<file path="src/rtl/fft_in_addr_gen.sv">
// Read-address generator that streams 2*filesize interleaved re/im words into the FFT input buffer.
// It issues requests with a bounded number of reads in flight, then waits for all data before pulsing done.
module fft_in_addr_gen #(
  parameter int MAX_OUTSTANDING = 4
) (
  input  logic        clk,
  input  logic        rst,
  input  logic        start,
  input  logic [31:0] base_addr,
  input  logic [31:0] filesize,
  input  logic        abort,
  input  logic        rd_ready,
  input  logic        rd_data_valid,
  output logic        rd_valid,
  output logic [31:0] rd_addr,
  output logic [31:0] count,
  output logic        busy,
  output logic        done
);

  typedef enum logic [1:0] {
    IDLE  = 2'd0,
    ISSUE = 2'd1,
    WAIT  = 2'd2,
    DONE  = 2'd3
  } state_t;

  localparam logic [3:0] MAX_OUT = 4'(MAX_OUTSTANDING);

  state_t      state_q, state_d;
  logic [31:0] base_q, base_d;
  logic [31:0] total_q, total_d;
  logic [31:0] count_q, count_d;
  logic [31:0] returned_q, returned_d;
  logic [3:0]  outstanding_q, outstanding_d;
  logic        rd_valid_q, rd_valid_d;
  logic [31:0] rd_addr_q, rd_addr_d;
  logic        busy_q, busy_d;
  logic        done_q, done_d;

  logic        acc;
  logic        ret;
  logic [31:0] total_in;

  assign total_in = filesize << 1;

  always_comb begin
    state_d       = state_q;
    base_d        = base_q;
    total_d       = total_q;
    count_d       = count_q;
    returned_d    = returned_q;
    outstanding_d = outstanding_q;

    // rd_valid_q is only ever high in ISSUE, so a handshake implies ISSUE.
    acc = rd_valid_q & rd_ready;
    ret = rd_data_valid & ((state_q == ISSUE) | (state_q == WAIT)) &
          (returned_q != total_q);

    if (acc) begin
      count_d = count_q + 32'd1;
    end
    if (ret) begin
      returned_d = returned_q + 32'd1;
    end
    unique case ({acc, ret})
      2'b10:   outstanding_d = outstanding_q + 4'd1;
      2'b01:   outstanding_d = outstanding_q - 4'd1;
      default: outstanding_d = outstanding_q;
    endcase

    if (abort) begin
      state_d = IDLE;
    end else begin
      unique case (state_q)
        IDLE: begin
          if (start) begin
            base_d        = base_addr;
            total_d       = total_in;
            count_d       = 32'd0;
            returned_d    = 32'd0;
            outstanding_d = 4'd0;
            state_d       = (total_in == 32'd0) ? DONE : ISSUE;
          end
        end
        ISSUE: begin
          if (acc && (count_d == total_q)) begin
            state_d = WAIT;
          end
        end
        WAIT: begin
          if (returned_d == total_q) begin
            state_d = DONE;
          end
        end
        DONE: begin
          state_d = IDLE;
        end
        default: state_d = IDLE;
      endcase
    end

    // Outputs are computed from next state so they are registered yet current.
    rd_valid_d = (state_d == ISSUE) && (outstanding_d < MAX_OUT);
    rd_addr_d  = (state_d == ISSUE) ? (base_d + count_d) : rd_addr_q;
    busy_d     = (state_d == ISSUE) || (state_d == WAIT);
    done_d     = (state_d == DONE);
  end

  always_ff @(posedge clk or posedge rst) begin
    if (rst) begin
      state_q       <= IDLE;
      base_q        <= 32'd0;
      total_q       <= 32'd0;
      count_q       <= 32'd0;
      returned_q    <= 32'd0;
      outstanding_q <= 4'd0;
      rd_valid_q    <= 1'b0;
      rd_addr_q     <= 32'd0;
      busy_q        <= 1'b0;
      done_q        <= 1'b0;
    end else begin
      state_q       <= state_d;
      base_q        <= base_d;
      total_q       <= total_d;
      count_q       <= count_d;
      returned_q    <= returned_d;
      outstanding_q <= outstanding_d;
      rd_valid_q    <= rd_valid_d;
      rd_addr_q     <= rd_addr_d;
      busy_q        <= busy_d;
      done_q        <= done_d;
    end
  end

  assign rd_valid = rd_valid_q;
  assign rd_addr  = rd_addr_q;
  assign count    = count_q;
  assign busy     = busy_q;
  assign done     = done_q;

endmodule

</file>
<file path="config.mk">
export PLATFORM = ihp-sg13g2
export DESIGN_NAME = fft_in_addr_gen
export DESIGN_NICKNAME = d
export VERILOG_FILES = /design/src/rtl/fft_in_addr_gen.sv
export SDC_FILE = /design/constraint.sdc
export NUM_CORES = 1
export LEC_CHECK = 0
export BUFFER_PORTS_ARGS = -buffer_cell sg13g2_buf_4
export CORE_MARGIN = 30
export CORE_UTILIZATION = 35
export CTS_BUF_LIST = sg13g2_buf_4 sg13g2_buf_8 sg13g2_buf_16
export DETAILED_ROUTE_END_ITERATION = 16
export PLACE_DENSITY = 0.64
export SETUP_SLACK_MARGIN = 0.5
export SYNTH_ARGS = -nofsm -noshare
export SYNTH_HDL_FRONTEND = slang
export SYNTH_SLANG_ARGS = --single-unit
export TNS_END_PERCENT = 1
</file>
<file path="constraint.sdc">
create_clock -name clk -period 5 [get_ports clk]
set_input_delay 1.25 -clock clk [delete_from_list [all_inputs] [get_ports clk]]
set_output_delay 1.25 -clock clk [all_outputs]
set_load 0.1 [all_outputs]
</file>
==> results.cfg, run 1 <==
[run_status]
status = complete, but fails checks
violations = fanout limit

[sta]
skew_ns = 0.02637
relSlewSlack_pct = 80.96
drv_fanout = 1
tightest_slew_ns = 0.4775
fmax_mhz = 249.1
setup_viol = 0
whs_ns = 0.3160
fin_setup_tns_ns = 0
layout_min_cycle_time_ns = 4.014
hold_viol_final = 0
final_max_slew_viol_count = 0
post-route-period-util_pct = 80.28
rsz0062_at_grt = no

[power_and_ir_drop]
pwr-share-seq_pct = 47.7
switching_power_mw = 1.240
peakVddDrop_mv = 5.399
power.internal_mw = 3.417
p_sw_share_pct = 26.61
leakagePower_nw = 2344
clkPwrFrac_pct = 30.6
power_density_mw_per_mm2 = 196.1
combPwrFrac_pct = 21.7
power_mw = 4.659

[cells_and_area]
num-fill-cells = 3657
antenna_cells = 0
nets = 1553
layout-drive-gt1-share_pct = 13.43
final_area_mm2 = 0.02376
final_core_util_pct = 40.28
area_delta_synth_final_pct = 13.90

[synthesis]
synthCells = 1332
synth.distinct_cells = 37
yosysTopAreaCellShare_pct = 39.45
synth_seq_cells = 168
synth_nets = 1402
synth.top_cells.by_area = dfrbpq_1 (39%), mux2_1 (8.3%), xnor2_1 (7.7%)
yosysTopAreaCell = dfrbpq_1
yosys_warnings = 1
netlist_area_mm2 = 0.02086
ys_seq_area_share_pct = 39.45
yosys_most_used_dff = dfrbpq_1
synth_area_per_cell_um2 = 15.66

[detailed_routing]
drtIter0Drc = 580
wirelength_um = 48340
routedWlPerCell_um = 32.46
drc = 0
routed_via_density = 6.518
ant_nets = 0
drtPass1Iterations = 4
vias = 9705

[global_routing]
grt_max_degree = 17
gr-total-overflow = 0
grt_use_total_pct = 6.789
grt_pass1_vias = 10008
antenna_found_initial = 0
grt_pass1_wl_um = 72190

[floorplanning]
dieArea_mm2 = 0.09251
rows = 64
initial_core_util_pct = 35.37
taps = 0
die_y_um = 304.2
pin_count = 137
core_mm2 = 0.05899
dieWidth_um = 304.2

[critical_path]
worstSetupEndpointType = flip-flop
crit_start = rd_ready
path_depth = 17
r2r_cells = 14
cp_cell_sequence = buf_4, nand4_1, nor3_2, buf_1, buf_1, and3_1, nor2b_1, mux2_1, a21oi_1, nor3_1, nand3_1, nor4_2, inv_2, o21ai_1, or3_1, buf_1, mux2_1
cp-start-kind = input pin
crit_path_top_delay_cell = or3_1
crit_family = simple AND/OR/NAND/NOR gates
cpMostUsedCell = buf_1
max_stage_delay_ns = 0.33
reg2reg_to = rd_addr[5]
required_ns = 5.25
worstSetupPathType = in2reg
r2r_slack_ns = 1.59
cp.arrival_ns = 4.26
r2r-start = total_q[26]
crit_end = rd_addr[5]
critPathBufInv = 5
cp_max_fo = 8

[clocking]
ctsResizeCount = 0
clock_path_buffers = 3
path_clk_slew_ns = 0.02
htreeDepth = 5
cts_tree = done
numClockSinks = 168
clock_latency_ns = 0.39
root_buffer = buf_8
postCtsHoldBufs = 0
cts_buffers = 49
postCtsSetupBuffers = 0

[worst_hold_path]
hold_path_class = reg2reg

[placement]
dp_hpwl_um = 39090
dpl-instance-area_mm2 = 0.02222
io_buffers = 135
gp_congestion = 0.5304

[run]
cap_violations = 0
-- layer usage --
layer   up-vias  wire length (um)  global-route usage [%]
Metal5        -                72                       0
Metal4        6              1605                  0.2979
Metal3      225             22050                   11.08
Metal2     4504             24610                   16.31
Metal1     4970                 -                       -
-- worst min-delay path by stage --
stage                            from          end  slack [ns]  depth (start not counted)
after floorplan            base_q[20]   base_q[20]        0.31                          1
after global placement     rd_addr[4]   rd_addr[4]        0.31                          1
after detailed placement  rd_addr[24]  rd_addr[24]        0.31                          1
after CTS                 rd_addr[13]  rd_addr[13]        0.32                          1
after global routing       rd_addr[6]   rd_addr[6]        0.33                          1
final                     rd_addr[13]  rd_addr[13]        0.32                          1
-- cell type report --
type | count | area, um^2 | area share (%)
Clock buffer | 49 | 1504 | 6.330
Multi-Input combinational cell | 985 | 11080 | 46.61
Timing Repair Buffer | 225 | 2615 | 11.00
Inverter | 54 | 295.7 | 1.245
Clock inverter | 8 | 43.55 | 0.1832
Sequential cell | 168 | 8230 | 34.63
-- cells in the mapped netlist, types with 8 or more instances --
master / n
a21o_1: 17
a21oi_1: 75
a221oi_1: 14
a22oi_1: 14
and2_1: 38
and3_1: 13
and4_1: 9
buf_1: 87
buf_2: 23
buf_8: 9
dfrbpq_1: 168
inv_1: 53
mux2_1: 96
nand2_1: 89
nand2b_1: 21
nand3_1: 34
nand3b_1: 15
nand4_1: 46
nor2_1: 115
nor2b_1: 21
nor3_1: 27
nor4_1: 28
nor4_2: 8
o21ai_1: 82
or2_1: 21
xnor2_1: 111
xor2_1: 73
-- cell usage in the layout (no fill, tap or decap), types with 2 or more instances in the layout --
cell type,instances
buf_4,135
a221oi_1,14
a21oi_1,75
a22oi_1,14
or2_1,21
nand3b_1,15
nor4_2,8
inv_1,61
nor3_1,27
xnor2_1,111
mux2_1,96
nor2b_1,21
buf_1,89
xor2_1,73
and2_1,38
or4_1,6
and4_1,9
and3_1,13
dfrbpq_1,168
buf_8,33
nand2_1,89
a21o_1,17
nand4_1,46
nor3_2,2
o21ai_1,82
nand2b_1,21
nor4_1,28
or3_1,6
nand3_1,34
nor2_1,115
buf_16,16
-- registers in the layout, indices dropped and copies added, names as in the netlist --
| name | count |
|---|---|
| outstanding_q | 4 |
| base_q | 32 |
| state_q | 2 |
| count | 32 |
| total_q | 31 |
| rd_valid | 1 |
| done | 1 |
| returned_q | 32 |
| busy | 1 |
| rd_addr | 32 |
-- through the flow --
stage	setup WS, ns	cells
3_3_place_gp	0.6059	1432
2_1_floorplan	0.6856	1332
5_1_grt	0.6428	1489
3_5_place_dp	0.5698	1432
4_1_cts	0.9565	1489
6_report	0.9860	1489
-- power by group through the flow --
| stage | registers [mW] | logic (mW) | clock network (mW) |
|---|---|---|---|
| 5_1_grt | 2.24 | 1.08 | 1.50 |
| 4_1_cts | 2.22 | 1.02 | 1.44 |
| 2_1_floorplan | 2.48 | 0.495 | 0 |
| 6_report | 2.22 | 1.01 | 1.43 |
| 3_5_place_dp | 2.24 | 1.01 | 0 |
| 3_3_place_gp | 2.23 | 1.00 | 0 |
-- cells by family (layout without fill, tap and decap cells) --
group | after synthesis | after routing | synth area share (%)
AND/OR/NAND/NOR | 502 | 502 | 22.27
AO/OA/AOI/OAI | 202 | 202 | 9.564
XOR/XNOR | 184 | 184 | 12.80
buffers and inverters | 179 | 336 | 7.470
flip-flops | 168 | 168 | 39.45
multiplexers | 97 | 97 | 8.444
No activity file was read; power rests on OpenSTA's default activity.
==> inputs of run 2 (changes only) <==
==> constraint.sdc (replaced) <==
create_clock -name clk -period 4.16 [get_ports clk]
set_input_delay 1.04 -clock clk [delete_from_list [all_inputs] [get_ports clk]]
set_output_delay 1.04 -clock clk [all_outputs]
set_load 0.1 [all_outputs]
==> run 2 against run 1 <==
Against the previous run: the flow still finishes with violations (fanout limit); utilization increased by 0.28 points; die area stayed put; final area rose by 0.69%; sequential power up 20%; routed wire length rose by 0.91%; register-to-register slack got worse by 0.63 ns; power rose by 20%; critical endpoint is now rd_addr[1].
==> results.cfg, run 2 (synthesis gave the netlist of run 1 again) <==
[clocking]
postCtsHoldBufs = 0
path_clk_slew_ns = 0.03
root_buffer = buf_8
clock_path_buffers = 3
numClockSinks = 168
htreeDepth = 5
cts_buffers = 49
cts_tree = done
clock_latency_ns = 0.38

[power_and_ir_drop]
switching_power_mw = 1.487
power_density_mw_per_mm2 = 234.0
power_mw = 5.598
p_sw_share_pct = 26.55
power.internal_mw = 4.109
pwr-share-seq_pct = 47.6
clkPwrFrac_pct = 30.6
peakVddDrop_mv = 11.97
combPwrFrac_pct = 21.7
leakagePower_nw = 2322

[detailed_routing]
vias = 9704
wl_metal2_um = 25080
wirelength_um = 48780
drc = 0
wl_metal4_um = 1443
routed_via_density = 6.444
ant_nets = 0
drtIter0Drc = 514
wl_metal3_um = 22250
drtPass1Iterations = 5
routedWlPerCell_um = 32.39

[sta]
relSlewSlack_pct = 81.68
hold_viol_final = 0
tightest_slew_ns = 0.4594
post-route-period-util_pct = 85.32
setup_viol = 0
drv_fanout = 1
layout_min_cycle_time_ns = 3.550
skew_ns = 0.01069
rsz0062_at_grt = yes
fin_setup_tns_ns = 0
final_max_slew_viol_count = 0
fmax_mhz = 281.7

[floorplanning]
pin_count = 137
dieArea_mm2 = 0.09251
core_mm2 = 0.05899
initial_core_util_pct = 35.37
rows = 64
dieWidth_um = 304.2
taps = 0
die_y_um = 304.2

[worst_hold_path]
hp-start = rd_addr[0]
hold_end = rd_addr[0]
hold_depth = 1
hold_path_class = reg2reg

[global_routing]
antenna_found_initial = 0
grt_pass1_vias = 10021
grt_max_degree = 17
gr-total-overflow = 0
grt_pass1_wl_um = 73070
grt_use_total_pct = 6.871

[critical_path]
cp-start-kind = input pin
r2r_slack_ns = 0.96
r2r-start = total_q[18]
max_stage_delay_ns = 0.27
required_ns = 4.42
r2r_cells = 15
cp.arrival_ns = 3.81
cp_max_fo = 8
worstSetupPathType = in2reg
crit_path_top_delay_cell = buf_1
worstSetupEndpointType = flip-flop
reg2reg_to = rd_addr[18]
cp_cell_sequence = buf_4, nand4_1, nor3_2, buf_1, buf_1, and3_1, nor2b_1, mux2_1, a21oi_1, nor3_1, nand3_1, nor4_2, inv_2, o21ai_1, or3_1, buf_1, mux2_1
cpMostUsedCell = buf_1

[placement]
io_buffers = 135
dp_hpwl_um = 39220
dpl-instance-area_mm2 = 0.02235
gp_congestion = 0.5380

[cells_and_area]
mostFrequentLayoutCells = dfrbpq_1 (168), buf_4 (136), nor2_1 (115)
nets = 1570
final_common_cell = dfrbpq_1
multi_input_area_mm2 = 0.01109
final_core_util_pct = 40.56
area_delta_synth_final_pct = 14.68
seq_area_mm2 = 0.008230
num-fill-cells = 3683
layout-drive-gt1-share_pct = 13.68
antenna_cells = 0
final_area_mm2 = 0.02393

[run_status]
violations = fanout limit
status = complete, but fails checks

[run]
cap_violations = 0
## run 2: changes by cell type in the layout (fill, tap and decap cells not counted), sizes merged
cell	delta
buf	+17
## run 2: power groups by stage
stage / sequential, mW / combinational, mW / clock (mW)
after floorplan: 2.97 / 0.594 / 0
final: 2.67 / 1.22 / 1.71
after global routing: 2.69 / 1.31 / 1.80
after global placement: 2.68 / 1.21 / 0
after detailed placement: 2.69 / 1.22 / 0
after CTS: 2.67 / 1.23 / 1.73
## run 2: layout make-up
class	instances	share of cell area [%]
Clock inverter	8	0.1820
Multi-Input combinational cell	985	46.33
Sequential cell	168	34.40
Clock buffer	49	6.287
Inverter	54	1.244
Timing Repair Buffer	242	11.56
## run 2: per-layer routing
layer,vias to the layer above,track usage (%),share of wire [%]
Metal1,5009,-,-
Metal4,2,0.2016,3.0
Metal3,190,11.35,46
Metal2,4503,16.44,51
Metal5,-,0,0.021
## run 2: how the worst max path moves through the flow
stage / start / end / slack (ns) / depth (start not counted)
detailed placement: rd_ready / rd_addr[5] / 0.18 / 16
global placement: rd_ready / rd_addr[6] / 0.26 / 16
CTS: rd_ready / rd_addr[1] / 0.57 / 16
global route: rd_ready / rd_addr[2] / 0.46 / 17
finish: rd_ready / rd_addr[1] / 0.61 / 17
floorplan: rd_ready / rd_addr[0] / 0.97 / 16
## run 2: worst max-delay path: cells and delay by family
family	cells	cell delay, ns
muxes	2	0.34
and+or+nand+nor	8	1.45
AOI/OAI and AO/OA	2	0.21
buffers and inverters	5	0.77
## run 2: per-stage QoR
step | hold WS [ns] | cells | setup WS (ns)
after floorplan | 0.3102 | 1332 | 0.9704
after global placement | 0.3113 | 1447 | 0.2637
after detailed placement | 0.3147 | 1447 | 0.1802
after CTS | 0.3222 | 1504 | 0.5726
after global routing | 0.3290 | 1506 | 0.4593
final | 0.3206 | 1506 | 0.6105
## run 2: repair_timing
item	in CTS	in global routing
setup endpoints to repair	0	29
resized for setup	0	1
setup buffers	0	2
endpoints found under the hold margin	0	0
